===== config.mk =====
export PLATFORM = ihp-sg13g2
export DESIGN_NAME = fft_frame_loader
export DESIGN_NICKNAME = d
export VERILOG_FILES = /design/src/rtl/fft_frame_loader.sv
export SDC_FILE = /design/constraint.sdc
export NUM_CORES = 1
export LEC_CHECK = 0
export ABC_AREA = 1
export BUFFER_PORTS_ARGS = -buffer_cell sg13g2_buf_2
export CORE_MARGIN = 22
export CORE_UTILIZATION = 65
export DETAILED_ROUTE_END_ITERATION = 12
export PLACE_DENSITY = 0.85
export SLEW_MARGIN = 10
export SYNTH_ARGS = -nofsm -noshare
export SYNTH_HDL_FRONTEND = slang
export SYNTH_SLANG_ARGS = --single-unit
export TNS_END_PERCENT = 50

===== constraint.sdc =====
create_clock -name clk -period 2.9 [get_ports clk]
set_input_delay 0.29 -clock clk [delete_from_list [all_inputs] [get_ports clk]]
set_output_delay 0.29 -clock clk [all_outputs]
set_load 0.005 [all_outputs]

===== src/rtl/fft_frame_loader.sv =====
// Ping-pong frame buffer: packs i2s samples into 2^N_2-sample frames and streams them to the fft.
// Build option MONO_MIX_EN: capture (left+right)/2 instead of the left channel alone.
module fft_frame_loader #(
  parameter int unsigned width = 16,
  parameter int unsigned N_2   = 5
) (
  input  logic             clk,
  input  logic             reset,
  input  logic             lrck,
  input  logic [23:0]      left,
  input  logic [23:0]      right,
  input  logic             fft_done,
  output logic             fft_start,
  output logic             fft_load,
  output logic [width-1:0] fft_rd,
  output logic             overrun
);
  localparam int unsigned DEPTH = 1 << N_2;
  localparam logic [N_2-1:0] LAST_IDX = N_2'(DEPTH - 1);

  typedef enum logic [1:0] {IDLE, START, LOAD, WAIT} state_e;

  state_e           state_q, state_d;
  logic             lrck_q, done_q;
  logic [1:0]       full_q, full_d;
  logic             wr_bank_q, wr_bank_d;
  logic             rd_bank_q, rd_bank_d;
  logic [N_2-1:0]   wr_ptr_q, wr_ptr_d;
  logic [N_2-1:0]   rd_idx_q, rd_idx_d;
  logic             start_q, start_d;
  logic             load_q, load_d;
  logic             overrun_q, overrun_d;
  logic [width-1:0] rd_q, rd_d;
  logic             pair_c;
  logic [width-1:0] sample_c;
  logic [width-1:0] mem_q [DEPTH*2];

`ifdef MONO_MIX_EN
  logic signed [24:0] sum_c;
  logic               unused_c;
  assign sum_c    = 25'($signed(left)) + 25'($signed(right));
  assign sample_c = sum_c[24 -: width];
  assign unused_c = ^sum_c[24-width:0];
`else
  logic unused_c;
  assign sample_c = left[23 -: width];
  assign unused_c = ^{left[23-width:0], right};
`endif

  // A completed left/right pair is announced by the lrck 1->0 edge.
  assign pair_c = lrck_q & ~lrck;

  always_ff @(posedge clk) begin
    if (pair_c) mem_q[{wr_bank_q, wr_ptr_q}] <= sample_c;
  end

  always_ff @(posedge clk or posedge reset) begin
    if (reset) begin
      state_q   <= IDLE;
      lrck_q    <= 1'b0;
      done_q    <= 1'b0;
      full_q    <= '0;
      wr_bank_q <= 1'b0;
      rd_bank_q <= 1'b0;
      wr_ptr_q  <= '0;
      rd_idx_q  <= '0;
      start_q   <= 1'b0;
      load_q    <= 1'b0;
      overrun_q <= 1'b0;
      rd_q      <= '0;
    end else begin
      state_q   <= state_d;
      lrck_q    <= lrck;
      done_q    <= fft_done;
      full_q    <= full_d;
      wr_bank_q <= wr_bank_d;
      rd_bank_q <= rd_bank_d;
      wr_ptr_q  <= wr_ptr_d;
      rd_idx_q  <= rd_idx_d;
      start_q   <= start_d;
      load_q    <= load_d;
      overrun_q <= overrun_d;
      rd_q      <= rd_d;
    end
  end

  always_comb begin
    state_d   = state_q;
    full_d    = full_q;
    wr_bank_d = wr_bank_q;
    rd_bank_d = rd_bank_q;
    wr_ptr_d  = wr_ptr_q;
    rd_idx_d  = rd_idx_q;
    start_d   = 1'b0;
    load_d    = 1'b0;
    overrun_d = overrun_q;
    rd_d      = '0;

    case (state_q)
      IDLE: begin
        if (full_q[~wr_bank_q]) begin
          state_d   = START;
          start_d   = 1'b1;
          rd_bank_d = ~wr_bank_q;
        end
      end
      START: begin
        state_d  = LOAD;
        load_d   = 1'b1;
        rd_idx_d = '0;
        rd_d     = mem_q[{rd_bank_q, {N_2{1'b0}}}];
      end
      LOAD: begin
        if (rd_idx_q == LAST_IDX) begin
          state_d           = WAIT;
          full_d[rd_bank_q] = 1'b0;
        end else begin
          rd_idx_d = rd_idx_q + N_2'(1);
          load_d   = 1'b1;
          rd_d     = mem_q[{rd_bank_q, rd_idx_d}];
        end
      end
      WAIT: begin
        if (done_q && !fft_done) state_d = IDLE;
      end
      default: state_d = IDLE;
    endcase

    // Uses full_d so a bank freed by the final LOAD cycle counts as free here.
    if (pair_c) begin
      wr_ptr_d = wr_ptr_q + N_2'(1);
      if (wr_ptr_q == LAST_IDX) begin
        wr_ptr_d = '0;
        if (!full_d[~wr_bank_q]) begin
          full_d[wr_bank_q] = 1'b1;
          wr_bank_d         = ~wr_bank_q;
        end else begin
          overrun_d = 1'b1;
        end
      end
    end
  end

  assign fft_start = start_q;
  assign fft_load  = load_q;
  assign fft_rd    = rd_q;
  assign overrun   = overrun_q;

endmodule

==> impl_metrics.prom, run 1 <==
# TYPE chip_impl_metric gauge
chip_impl_metric{name="final_replace_weighted_congestion",unit=""} 0.530
chip_impl_metric{name="power.clock.fraction",unit="%"} 28.5
chip_impl_metric{name="leakagePower",unit="nW"} 2980
chip_impl_metric{name="die_y",unit="um"} 428
chip_impl_metric{name="critical_path.max_fanout",unit=""} 8
chip_impl_metric{name="tightest_slew",unit="ns"} 0.837
chip_impl_info{name="layout.cells.most_common_list",value="2,262 x sg13g2_nand2_1, 1,135 x sg13g2_o21ai_1, 1,061 x sg13g2_dfrbpq_1"} 1
chip_impl_metric{name="finalCoreUtilization",unit="%"} 75.4
chip_impl_metric{name="tapcells",unit=""} 0
chip_impl_info{name="failed_checks",value="fanout limit"} 1
chip_impl_info{name="clock_tree.root_cell",value="sg13g2_buf_16"} 1
chip_impl_metric{name="final.period_utilization",unit="%"} 87.3
chip_impl_metric{name="hold_viol",unit=""} 0
chip_impl_metric{name="final-max-slew-violation-count",unit=""} 0
chip_impl_metric{name="critical-path-max-stage-delay",unit="ns"} 0.38
chip_impl_metric{name="drive_gt1_share",unit="%"} 4.32
chip_impl_metric{name="power.density",unit="nW/um^2"} 446
chip_impl_metric{name="power_frac_seq",unit="%"} 50.2
chip_impl_metric{name="maxSlewHeadroom",unit="%"} 66.6
chip_impl_metric{name="detailedRoute.firstPassIterationCount",unit=""} 5
chip_impl_metric{name="antennaDiodeCount",unit=""} 0
chip_impl_metric{name="remaining_drcs",unit=""} 0
chip_impl_metric{name="drt_iter0_drc",unit=""} 3917
chip_impl_metric{name="p_comb_share",unit="%"} 21.3
chip_impl_metric{name="reg2reg_slack",unit="ns"} 0.37
chip_impl_metric{name="reported_max_cap_violation_count",unit=""} 0
chip_impl_metric{name="holdWs",unit="ns"} 0.223
chip_impl_metric{name="wirelength",unit="um"} 227000
chip_impl_metric{name="antenna_violations_before_repair",unit=""} 0
chip_impl_metric{name="die_area",unit="um^2"} 183000
chip_impl_info{name="critPathSlowestCell",value="sg13g2_nand2_1"} 1
chip_impl_metric{name="number_of_global_route_vias_before_repair",unit=""} 44672
chip_impl_metric{name="initial_core_utilization",unit="%"} 65.4
chip_impl_metric{name="clock-skew-final",unit="ns"} 0.00979
chip_impl_info{name="rsz0062_at_grt",value="false"} 1
chip_impl_info{name="cp-end-kind",value="flip-flop"} 1
chip_impl_metric{name="synthCells",unit=""} 6140
chip_impl_metric{name="grt_util_all_layers",unit="%"} 15.8
chip_impl_metric{name="ir_worst_vdd",unit="uV"} 18600
chip_impl_metric{name="overflow_left_after_global_routing",unit=""} 0
chip_impl_metric{name="use_metal2",unit="%"} 37.9
chip_impl_metric{name="vias_per_cell",unit=""} 6.18
chip_impl_metric{name="clkTransAtPathRegs",unit="ns"} 0.03
chip_impl_metric{name="internal-power",unit="mW"} 36.2
chip_impl_info{name="type_of_the_worst_min_delay_path",value="in2async"} 1
chip_impl_info{name="status",value="finished with violations"} 1
chip_impl_metric{name="clkLatencyLatePin",unit="ns"} 0.41
chip_impl_metric{name="grt_start_max_net_pins",unit=""} 17
chip_impl_metric{name="numCtsBuffers",unit=""} 182
chip_impl_metric{name="achievable-frequency",unit="GHz"} 0.395
chip_impl_info{name="worstSetupPathType",value="reg2reg"} 1
chip_impl_info{name="worst_setup_path_start_kind",value="flip-flop"} 1
chip_impl_metric{name="p_sw_share",unit="%"} 26.6
chip_impl_metric{name="drv_fanout",unit=""} 1
chip_impl_metric{name="grt_pass1_wl",unit="um"} 337000
chip_impl_metric{name="dieWidth",unit="um"} 428
chip_impl_metric{name="cts.htree.levels",unit=""} 5
chip_impl_metric{name="worstPathRequired",unit="ns"} 3.17
chip_impl_metric{name="synthesis.area",unit="um^2"} 95800
chip_impl_metric{name="portBuffers",unit=""} 38
chip_impl_metric{name="dp_hpwl",unit="um"} 167000
chip_impl_metric{name="power.switching",unit="mW"} 13.1
chip_impl_metric{name="ys_seq_area_share",unit="%"} 54.2
chip_impl_info{name="tritoncts_clock_tree",value="built"} 1
chip_impl_metric{name="rows",unit=""} 101
chip_impl_metric{name="global_route.usage.metal3",unit="%"} 24.2
chip_impl_metric{name="ys_seq_elements",unit=""} 1061
chip_impl_info{name="crit-reg2reg-launch",value="rd_idx_q[1]$_DFFE_PP0P_"} 1
chip_impl_metric{name="post_cts_setup_repair_bufs",unit=""} 0
chip_impl_metric{name="route.antenna.remaining_nets",unit=""} 0
chip_impl_metric{name="area_growth_syn_to_layout",unit="%"} 15.2
chip_impl_metric{name="num-nets-final",unit=""} 7657
chip_impl_metric{name="clockBufferDepth",unit=""} 4
chip_impl_metric{name="synth.yosys.warnings",unit=""} 1
chip_impl_metric{name="setup_violators_final",unit=""} 0
chip_impl_metric{name="io_pins",unit=""} 71
chip_impl_metric{name="timing.setup.tns",unit="ns"} 0
chip_impl_metric{name="core_area",unit="um^2"} 146000
chip_impl_metric{name="arr_time_crit_path",unit="ns"} 2.80
chip_impl_info{name="critical_path.cell_chain",value="buf_1 > nand2_1 > buf_1 > buf_1 > nor2b_1 > nor2_1 > nand3_1 > nand3_1 > nand3_1 > nand2_1 > nand2_1 > nand3_1 > nand2_1"} 1
chip_impl_info{name="layout.cells.most_common",value="sg13g2_nand2_1"} 1
chip_impl_metric{name="clkSinkCount",unit=""} 1061
chip_impl_info{name="grt_most_used_layer",value="Metal2"} 1
chip_impl_metric{name="cts_repair_resize_count",unit=""} 0
chip_impl_metric{name="vias",unit=""} 47052
chip_impl_metric{name="gr-usage-metal4",unit="%"} 2.12
chip_impl_metric{name="yosys.cell_types.count",unit=""} 29
chip_impl_info{name="crit-reg2reg-capture",value="fft_rd[13]$_DFF_PP0_"} 1
chip_impl_metric{name="timing.reg2reg.worst_path_depth",unit=""} 13
chip_impl_metric{name="finalWorstPathRequiredPeriod",unit="ns"} 2.53
chip_impl_metric{name="postSynthAreaPerCell",unit="um^2"} 15.6
chip_impl_metric{name="cts_hold_buf",unit=""} 2
chip_impl_metric{name="wl_per_cell",unit="um"} 29.9
Yosys cell counts (all sizes together):
cell	instances	area, um^2
a21o	1	12.7
a21oi	46	417
a22oi	28	304
buf	593	7890
dfrbpq	1061	52000
inv	138	784
nand2	2268	16500
nand2b	44	399
nand3	353	3200
nand3b	1	12.7
nand4	1	10.9
nor2	175	1300
nor2b	242	2220
nor3	47	434
nor4	2	21.8
o21ai	1135	10300
tiehi	1	7.26
xnor2	4	58.1
worst max-delay path by stage:
stage / start / endpoint / slack (ns)
after floorplan: rd_idx_q[1]$_DFFE_PP0P_ / fft_rd[12]$_DFF_PP0_ / 1.62
after global placement: rd_idx_q[1]$_DFFE_PP0P_ / fft_rd[4]$_DFF_PP0_ / 0.53
after detailed placement: rd_idx_q[1]$_DFFE_PP0P_ / fft_rd[4]$_DFF_PP0_ / 0.53
after CTS: rd_idx_q[1]$_DFFE_PP0P_ / fft_rd[7]$_DFF_PP0_ / 0.52
after global routing: rd_idx_q[1]$_DFFE_PP0P_ / fft_rd[2]$_DFF_PP0_ / 0.32
final: rd_idx_q[1]$_DFFE_PP0P_ / fft_rd[13]$_DFF_PP0_ / 0.37
cells by family after synthesis:
logic type | share of synthesized area, %
other | 0.00757
and+or+nand+nor | 25.1
AOI/OAI and AO/OA | 11.5
DFF | 54.2
xor gates and xnor gates | 0.0606
buffers and inverters | 9.05
worst max-delay path: cells and delay by family (launching register included):
family / cells / cell delay, ns
simple gates: 10 / 1.41
buf+inv: 3 / 0.68
flops: 1 / 0.31
registers in the layout, indices dropped and copies added (netlist names):
register   cells
mem_q       1024
fft_rd        16
rd_idx_q       5
wr_ptr_q       5
full_q         2
state_q        2
done_q         1
fft_load       1
fft_start      1
lrck_q         1
overrun        1
rd_bank_q      1
wr_bank_q      1
metrics by stage:
| step | std cells | total power [mW] | instance area (um^2) | worst slack [ns] |
|---|---|---|---|---|
| 4_1_cts | 7609 | 48.8 | 110000 | 0.518 |
| 6_report | 7609 | 49.3 | 110000 | 0.368 |
| 5_1_grt | 7609 | 50.7 | 110000 | 0.316 |
| 3_3_place_gp | 7419 | 34.4 | 102000 | 0.534 |
| 3_5_place_dp | 7419 | 34.7 | 102000 | 0.533 |
| 2_1_floorplan | 7163 | 31.9 | 103000 | 1.62 |
metal layers:
layer	routed length (um)	up-vias
Metal2	105000	21715
Metal5	1780	-
Metal4	23700	83
Metal3	96800	2764
Metal1	-	22490
power groups by stage:
stage / clock (mW) / sequential [mW] / combinational [mW]
5_1_grt: 14.5 / 24.9 / 11.3
3_5_place_dp: 0 / 24.8 / 9.92
6_report: 14.0 / 24.7 / 10.5
2_1_floorplan: 0 / 24.5 / 7.41
4_1_cts: 14.0 / 24.7 / 10.1
3_3_place_gp: 0 / 24.7 / 9.63
area by class of cell:
class / instances / area [um^2]
flip-flops and latches: 1061 / 52000
fillers: 6012 / 36000
multi-input cells: 4347 / 35200
clock buffers: 188 / 8510
tie cells: 1024 / 7430
repair buffers: 851 / 6530
inverters: 138 / 784
No activity file was read; power rests on OpenSTA's default activity.
==> run 2: changes to the inputs <==
- REMOVE_ABC_BUFFERS: unset -> 1
==> run 2 against run 1 <==
The flow still finishes with violations (fanout limit). Sequential power is essentially flat. First-iteration DRC count shrank 7.3%. Sequential cell count is the same. Critical path depth grew 3. Worst hold slack lost 0.019 ns.
==> impl_metrics.prom, run 2 (synthesis gave the netlist of run 1 again) <==
# TYPE chip_impl_metric gauge
chip_impl_info{name="status",value="finished with violations"} 1
chip_impl_info{name="failed_checks",value="fanout limit"} 1
chip_impl_metric{name="hold_viol",unit=""} 0
chip_impl_info{name="layout.cells.most_common",value="sg13g2_nand2_1"} 1
chip_impl_metric{name="finalCoreUtilization",unit="%"} 75.4
chip_impl_metric{name="leakagePower",unit="nW"} 2970
chip_impl_metric{name="maxSlewHeadroom",unit="%"} 63.5
chip_impl_metric{name="final-max-slew-violation-count",unit=""} 0
chip_impl_metric{name="arr_time_crit_path",unit="ns"} 2.85
chip_impl_metric{name="reported_max_cap_violation_count",unit=""} 0
chip_impl_metric{name="largest_reg_flops",unit=""} 1024
chip_impl_metric{name="worstPathBufferInverterCount",unit=""} 5
chip_impl_info{name="critPathSlowestCell",value="sg13g2_buf_1"} 1
chip_impl_metric{name="drt_iter0_drc",unit=""} 3630
chip_impl_info{name="tritoncts_clock_tree",value="built"} 1
chip_impl_metric{name="power.switching",unit="mW"} 12.8
chip_impl_info{name="cp-end-kind",value="flip-flop"} 1
chip_impl_metric{name="p_sw_share",unit="%"} 26.1
chip_impl_metric{name="clockBufferDepth",unit=""} 4
chip_impl_info{name="critical_path.cell_chain",value="buf_1 > inv_4 > nor2_2 > buf_8 > buf_8 > buf_1 > nand2_1 > nand2_1 > nor2_1 > nand2_1 > nand3_1 > nand3_1 > nand2_1 > nand2_1 > nand3_1 > nand2_1"} 1
chip_impl_metric{name="post-route-worst-setup-slack",unit="ns"} 0.326
chip_impl_metric{name="number_of_global_route_vias_before_repair",unit=""} 44005
chip_impl_metric{name="global_route.usage.metal3",unit="%"} 22.8
chip_impl_metric{name="num-nets-final",unit=""} 7657
chip_impl_info{name="worst_setup_path_start_kind",value="flip-flop"} 1
chip_impl_info{name="path_delay_family",value="simple AND/OR/NAND/NOR gates"} 1
chip_impl_metric{name="initial_core_utilization",unit="%"} 65.4
chip_impl_metric{name="tightest_slew",unit="ns"} 0.914
chip_impl_info{name="clock_tree.root_cell",value="sg13g2_buf_16"} 1
chip_impl_metric{name="portBuffers",unit=""} 38
chip_impl_info{name="type_of_the_worst_min_delay_path",value="in2reg"} 1
chip_impl_metric{name="filler_cell_count",unit=""} 6051
chip_impl_metric{name="setup_violators_final",unit=""} 0
chip_impl_metric{name="die_area",unit="um^2"} 183000
chip_impl_metric{name="p_comb_share",unit="%"} 20.8
chip_impl_metric{name="power.density",unit="nW/um^2"} 444
chip_impl_info{name="worstSetupPathType",value="reg2reg"} 1
chip_impl_metric{name="die_y",unit="um"} 428
chip_impl_metric{name="timing.setup.tns",unit="ns"} 0
chip_impl_metric{name="dieWidth",unit="um"} 428
chip_impl_metric{name="internal-power",unit="mW"} 36.2
chip_impl_metric{name="vias_per_cell",unit=""} 6.07
chip_impl_metric{name="grt_pass1_wl",unit="um"} 325000
chip_impl_metric{name="final.period_utilization",unit="%"} 88.8
chip_impl_metric{name="vias",unit=""} 46182
chip_impl_metric{name="tapcells",unit=""} 0
chip_impl_metric{name="use_metal2",unit="%"} 36.5
chip_impl_metric{name="dpl_worst_slack",unit="ns"} 0.387
chip_impl_metric{name="area_growth_syn_to_layout",unit="%"} 15.2
chip_impl_metric{name="clock-skew-final",unit="ns"} 0.0143
chip_impl_metric{name="achievable-frequency",unit="GHz"} 0.388
chip_impl_metric{name="detailedRoute.firstPassIterationCount",unit=""} 5
chip_impl_metric{name="antennaDiodeCount",unit=""} 0
chip_impl_metric{name="grt_start_max_net_pins",unit=""} 17
chip_impl_metric{name="critical-path-max-stage-delay",unit="ns"} 0.28
chip_impl_metric{name="core_area",unit="um^2"} 146000
chip_impl_metric{name="numCtsBuffers",unit=""} 182
chip_impl_info{name="rsz0062_at_grt",value="false"} 1
chip_impl_metric{name="antenna_violations_before_repair",unit=""} 1
chip_impl_metric{name="gr-usage-metal4",unit="%"} 2.61
chip_impl_metric{name="power.clock.fraction",unit="%"} 28.6
chip_impl_info{name="grt_most_used_layer",value="Metal2"} 1
chip_impl_metric{name="route.antenna.remaining_nets",unit=""} 0
chip_impl_metric{name="wl_metal2",unit="um"} 103000
chip_impl_metric{name="clkLatencyLatePin",unit="ns"} 0.41
chip_impl_metric{name="post_cts_setup_repair_bufs",unit=""} 0
chip_impl_metric{name="drv_fanout",unit=""} 1
chip_impl_metric{name="clkSinkCount",unit=""} 1061
chip_impl_metric{name="drive_gt1_share",unit="%"} 4.39
chip_impl_info{name="layout.cells.most_common_list",value="2,262 x sg13g2_nand2_1, 1,135 x sg13g2_o21ai_1, 1,061 x sg13g2_dfrbpq_1"} 1
chip_impl_metric{name="ir_worst_vdd",unit="uV"} 12100
chip_impl_metric{name="grt_util_all_layers",unit="%"} 15.1
chip_impl_metric{name="detailroute.wirelength.metal4",unit="um"} 22700
chip_impl_metric{name="overflow_left_after_global_routing",unit=""} 0
chip_impl_metric{name="final_replace_weighted_congestion",unit=""} 0.581
chip_impl_info{name="crit_top_cell",value="sg13g2_nand2_1"} 1
chip_impl_metric{name="finalWorstPathRequiredPeriod",unit="ns"} 2.57
chip_impl_metric{name="worstPathRequired",unit="ns"} 3.18
chip_impl_metric{name="wl_metal3",unit="um"} 91800
chip_impl_metric{name="clkTransAtPathRegs",unit="ns"} 0.03
chip_impl_metric{name="dp_hpwl",unit="um"} 161000
chip_impl_metric{name="cts.htree.levels",unit=""} 5
chip_impl_metric{name="remaining_drcs",unit=""} 0
chip_impl_metric{name="power_frac_seq",unit="%"} 50.6
chip_impl_metric{name="wl_per_cell",unit="um"} 28.7
chip_impl_metric{name="critical_path.max_fanout",unit=""} 8
chip_impl_info{name="regMostFlops",value="mem_q"} 1
chip_impl_metric{name="rows",unit=""} 101
chip_impl_metric{name="wirelength",unit="um"} 218000
chip_impl_metric{name="io_pins",unit=""} 71
run 2: cell count changes in the layout (fill, tap and decap cells not counted):
cell          before  now
sg13g2_buf_1     736  731
sg13g2_buf_4      11   14
sg13g2_buf_2      97   99
run 2: power by group through the flow:
| stage | Combinational (mW) | Sequential, mW | Clock (mW) |
|---|---|---|---|
| 6_report | 10.2 | 24.8 | 14.0 |
| 4_1_cts | 9.90 | 24.8 | 13.9 |
| 3_3_place_gp | 9.46 | 24.8 | 0 |
| 5_1_grt | 11.1 | 24.9 | 14.5 |
| 3_5_place_dp | 9.72 | 24.9 | 0 |
| 2_1_floorplan | 5.66 | 24.7 | 0 |
run 2: final timing paths:
path / cells past startpoint / slack (ns) / startpoint / endpoint
max in group asynchronous: 4 / 2.11 / reset / lrck_q$_DFF_PP0_
min in group asynchronous: 2 / 0.21 / reset / fft_rd[7]$_DFF_PP0_
worst max-delay path: 16 / 0.33 / rd_idx_q[1]$_DFFE_PP0P_ / fft_rd[3]$_DFF_PP0_
worst min-delay path: 3 / 0.20 / left[21] / mem_q[21][13]$_DFFE_PP_
worst max register to register: 16 / 0.33 / rd_idx_q[1]$_DFFE_PP0P_ / fft_rd[3]$_DFF_PP0_
worst min register to register: 2 / 0.29 / mem_q[62][6]$_DFFE_PP_ / mem_q[62][6]$_DFFE_PP_
run 2: cell type report:
| class | count | area [um^2] | area share (%) |
|---|---|---|---|
| inverters | 138 | 784 | 0.710 |
| flip-flops and latches | 1061 | 52000 | 47.1 |
| multi-input cells | 4347 | 35200 | 31.9 |
| tie cells | 1024 | 7430 | 6.73 |
| repair buffers | 851 | 6560 | 5.94 |
| clock buffers | 188 | 8510 | 7.70 |
run 2: per-layer routing:
metal,vias to the layer above,part of all wire (%)
Metal4,61,10
Metal5,-,0.20
Metal2,21202,47
Metal3,2418,42
Metal1,22501,-
run 2: worst reg2reg max path, delay by kind of cell, from the launching register on:
family | cells | stage delay, ns
buffers and inverters | 5 | 0.85
DFF | 1 | 0.27
and+or+nand+nor | 11 | 1.32
run 2: metrics by stage:
stage                     area (um^2)  hold WS, ns  power (mW)  std cells
after floorplan                 95400        0.266        30.3       6570
after global placement         102000        0.275        34.2       7419
after detailed placement       102000        0.278        34.6       7419
after CTS                      110000        0.122        48.6       7609
after global routing           110000        0.135        50.5       7609
final                          110000        0.204        49.0       7609
run 2: timing repair:
item	in CTS	in global routing
gates resized for setup	0	0
endpoints found under the hold margin	2	0
hold buffers	2	0
==> run 3: changes to the inputs <==
- ABC_AREA: 1 -> 0
- GPL_TIMING_DRIVEN: unset -> 0
==> run 3 against run 2 <==
The flow finishes with violations (fanout limit, setup timing). Area after synthesis decreased by 1.9%. Sequential power is 3% lower. Setup slack lost 0.33 ns. Worst hold slack got worse by 0.053 ns. Clock power hardly changed. Sequential cell count is the same. Global-route usage rose by 1.2 points. Core utilization shrank 0.46 points. Wire length grew 6.0%. Largest power group unchanged.
==> impl_metrics.prom, run 3 <==
# TYPE chip_impl_metric gauge
chip_impl_info{name="synth_common_cells",value="1,231 x sg13g2_mux2_1, 1,061 x sg13g2_dfrbpq_1, 229 x sg13g2_a22oi_1, 144 x sg13g2_buf_8, 137 x sg13g2_buf_4"} 1
chip_impl_info{name="synth_flop_cell",value="sg13g2_dfrbpq_1"} 1
chip_impl_metric{name="clkLatencyLatePin",unit="ns"} 0.41
chip_impl_metric{name="clockBufferDepth",unit=""} 4
chip_impl_info{name="cp-end-kind",value="flip-flop"} 1
chip_impl_metric{name="drv_fanout",unit=""} 1
chip_impl_info{name="worstSetupPathType",value="reg2reg"} 1
chip_impl_metric{name="power.clock.fraction",unit="%"} 29.3
chip_impl_metric{name="drt_iter0_drc",unit=""} 3116
chip_impl_metric{name="detailedRoute.firstPassIterationCount",unit=""} 7
chip_impl_metric{name="dieWidth",unit="um"} 424
chip_impl_metric{name="final.period_utilization",unit="%"} 100
chip_impl_metric{name="register_area",unit="um^2"} 52000
chip_impl_info{name="post_synth_main_area_contributors",value="sg13g2_dfrbpq_1 55%, sg13g2_mux2_1 24%, sg13g2_buf_8 3.6%"} 1
chip_impl_info{name="clock_tree.root_cell",value="sg13g2_buf_16"} 1
chip_impl_metric{name="power_frac_seq",unit="%"} 50.2
chip_impl_metric{name="tightest_slew",unit="ns"} 0.825
chip_impl_metric{name="die_y",unit="um"} 424
chip_impl_metric{name="synthDominantCellAreaShare",unit="%"} 55.3
chip_impl_metric{name="ys_seq_area_share",unit="%"} 55.3
chip_impl_metric{name="dpl_worst_slack",unit="ns"} -0.865
chip_impl_metric{name="ys_seq_elements",unit=""} 1061
chip_impl_info{name="type_of_the_worst_min_delay_path",value="in2reg"} 1
chip_impl_metric{name="post-route-worst-setup-slack",unit="ns"} -0.00843
chip_impl_info{name="rsz0062_at_grt",value="true"} 1
chip_impl_metric{name="clkSinkCount",unit=""} 1061
chip_impl_metric{name="number_of_global_route_vias_before_repair",unit=""} 36637
chip_impl_metric{name="clkTransAtPathRegs",unit="ns"} 0.03
chip_impl_info{name="layout.cells.most_common_list",value="1,230 x sg13g2_mux2_1, 1,059 x sg13g2_dfrbpq_1, 1,024 x sg13g2_tiehi"} 1
chip_impl_metric{name="filler_cell_count",unit=""} 5221
chip_impl_metric{name="grt_pass1_wl",unit="um"} 325000
chip_impl_metric{name="leakagePower",unit="nW"} 3090
chip_impl_metric{name="holdWs",unit="ns"} 0.151
chip_impl_metric{name="vias",unit=""} 36811
chip_impl_metric{name="clock-skew-final",unit="ns"} 0.0190
chip_impl_metric{name="ir_worst_vdd",unit="uV"} 7930
chip_impl_metric{name="route.antenna.remaining_nets",unit=""} 0
chip_impl_metric{name="synth.yosys.warnings",unit=""} 1
chip_impl_metric{name="dp_hpwl",unit="um"} 171000
chip_impl_metric{name="die_area",unit="um^2"} 180000
chip_impl_metric{name="finalWorstPathRequiredPeriod",unit="ns"} 2.91
chip_impl_metric{name="largest_reg_flops",unit=""} 1024
chip_impl_metric{name="yosys.cell_types.count",unit=""} 38
chip_impl_metric{name="detailroute.wirelength.metal4",unit="um"} 23200
chip_impl_metric{name="initial_core_utilization",unit="%"} 65.4
chip_impl_metric{name="overflow_left_after_global_routing",unit=""} 0
chip_impl_metric{name="vias_per_cell",unit=""} 6.95
chip_impl_metric{name="hold_viol",unit=""} 0
chip_impl_metric{name="num-nets-final",unit=""} 5345
chip_impl_metric{name="achievable-frequency",unit="GHz"} 0.344
chip_impl_metric{name="p_sw_share",unit="%"} 23.9
chip_impl_metric{name="postSynthAreaPerCell",unit="um^2"} 24.1
chip_impl_metric{name="area_growth_syn_to_layout",unit="%"} 14.6
chip_impl_metric{name="rows",unit=""} 100
chip_impl_metric{name="arr_time_crit_path",unit="ns"} 3.14
chip_impl_metric{name="wl_metal2",unit="um"} 105000
chip_impl_metric{name="worstPathRequired",unit="ns"} 3.13
chip_impl_metric{name="final-max-slew-violation-count",unit=""} 0
chip_impl_info{name="regMostFlops",value="mem_q"} 1
chip_impl_metric{name="wl_metal3",unit="um"} 101000
chip_impl_metric{name="remaining_drcs",unit=""} 0
chip_impl_metric{name="synthCells",unit=""} 3909
chip_impl_metric{name="antenna_violations_before_repair",unit=""} 1
chip_impl_metric{name="cts.htree.levels",unit=""} 5
chip_impl_info{name="worst_setup_path_start_kind",value="flip-flop"} 1
chip_impl_metric{name="power.switching",unit="mW"} 11.5
chip_impl_metric{name="synthesis.area",unit="um^2"} 94000
chip_impl_metric{name="grt_util_all_layers",unit="%"} 16.3
chip_impl_metric{name="maxSlewHeadroom",unit="%"} 67.1
chip_impl_info{name="post-synth-top-count-cell",value="sg13g2_mux2_1"} 1
chip_impl_metric{name="final_replace_weighted_congestion",unit=""} 0.472
chip_impl_info{name="post-synth-top-area-cell",value="sg13g2_dfrbpq_1"} 1
chip_impl_metric{name="io_pins",unit=""} 71
chip_impl_metric{name="grt_start_max_net_pins",unit=""} 17
chip_impl_metric{name="portBuffers",unit=""} 38
chip_impl_metric{name="core_area",unit="um^2"} 144000
chip_impl_metric{name="numCtsBuffers",unit=""} 182
chip_impl_info{name="tritoncts_clock_tree",value="built"} 1
chip_impl_info{name="status",value="finished with violations"} 1
chip_impl_metric{name="tapcells",unit=""} 0
chip_impl_metric{name="drive_gt1_share",unit="%"} 6.04
chip_impl_metric{name="wirelength",unit="um"} 231000
chip_impl_metric{name="multi_input_combinational_cell_area",unit="um^2"} 34500
chip_impl_metric{name="power.density",unit="nW/um^2"} 446
chip_impl_metric{name="critical_path.max_fanout",unit=""} 8
chip_impl_metric{name="p_comb_share",unit="%"} 20.6
chip_impl_metric{name="internal-power",unit="mW"} 36.6
chip_impl_metric{name="reported_max_cap_violation_count",unit=""} 0
chip_impl_metric{name="setup_violators_final",unit=""} 1
chip_impl_info{name="failed_checks",value="fanout limit, setup timing"} 1
chip_impl_info{name="layout.cells.most_common",value="sg13g2_mux2_1"} 1
chip_impl_metric{name="wl_per_cell",unit="um"} 43.6
[run 3: power by group through the flow]
stage                     Combinational (mW)  Sequential (mW)  Clock (mW)
after floorplan                         6.08             24.3           0
after global placement                  7.59             24.7           0
after detailed placement                9.34             24.2           0
after CTS                               9.54             24.1        13.9
after global routing                    10.3             24.2        14.4
final                                   9.88             24.1        14.1
[run 3: final cells by class]
cell class,instances,share of cell area [%]
inverter,71,0.360
sequential,1061,48.3
antenna,1,0.00505
tie,1024,6.90
clock buffer,188,7.90
timing repair buffer,635,4.54
multi-input combinational,2318,32.0
[run 3: layer usage]
layer   up-vias  part of all wire (%)  global-route usage (%)
Metal1    16814                     -                       -
Metal4      122                    10                    2.86
Metal3     2163                    44                    25.7
Metal2    17712                    46                    37.9
Metal5        -                  0.76                   0.185
[run 3: repair_timing]
| action | in CTS | in global routing |
|---|---|---|
| endpoints found under the setup margin | 16 | 24 |
| pin swaps | 17 | 13 |
| resized for setup | 60 | 21 |
| setup buffers | 2 | 3 |
| hold endpoints to repair | 2 | 0 |
| hold buffers | 2 | 0 |
[run 3: path summary, 6_finish.rpt]
path | startpoint | endpoint | slack, ns | cells past startpoint
setup / recovery | rd_idx_q[0]$_DFFE_PP0P_ | fft_rd[10]$_DFF_PP0_ | -0.008 | 12
hold / removal | left[23] | mem_q[7][15]$_DFFE_PP_ | 0.15 | 2
setup reg to reg | rd_idx_q[0]$_DFFE_PP0P_ | fft_rd[10]$_DFF_PP0_ | -0.008 | 12
hold reg to reg | mem_q[50][10]$_DFFE_PP_ | mem_q[50][10]$_DFFE_PP_ | 0.31 | 2
max in group asynchronous | reset | wr_ptr_q[1]$_DFFE_PP0P_ | 1.60 | 6
min in group asynchronous | reset | fft_rd[8]$_DFF_PP0_ | 0.37 | 3
[run 3: stage by stage]
step	std cells	utilization [%]	instance area, um^2	TNS, ns	total power, mW
final	5298	75.0	108000	-0.00843	48.0
after global routing	5297	75.0	108000	-0.0349	49.0
after CTS	5294	74.9	108000	-0.0243	47.5
after detailed placement	5107	68.9	99000	-9.79	33.5
after global placement	4512	65.9	94600	-279.06	32.3
after floorplan	4474	-	94300	-115.54	30.4
[run 3: logic make-up (layout without fill, tap and decap cells)]
group                     Yosys count  after routing  share of synthesized area, %
muxes                            1273           1273                          25.3
DFF                              1061           1061                          55.3
AOI/OAI and AO/OA                 577            577                          6.94
buffers and inverters             529            894                          8.01
and+or+nand+nor                   463            463                          4.33
xor gates and xnor gates            5              5                        0.0772
other                               1           1025                       0.00772
[run 3: critical path: stages (launching register included)]
cell,delay [ns]
sg13g2_dfrbpq_1,0.24
sg13g2_buf_1,0.20
sg13g2_buf_4,0.19
sg13g2_buf_4,0.17
sg13g2_and2_2,0.22
sg13g2_buf_2,0.21
sg13g2_buf_2,0.22
sg13g2_buf_2,0.21
sg13g2_a221oi_1,0.11
sg13g2_a21o_1,0.19
sg13g2_a22oi_1,0.17
sg13g2_nand4_1,0.32
sg13g2_nand3_1,0.27
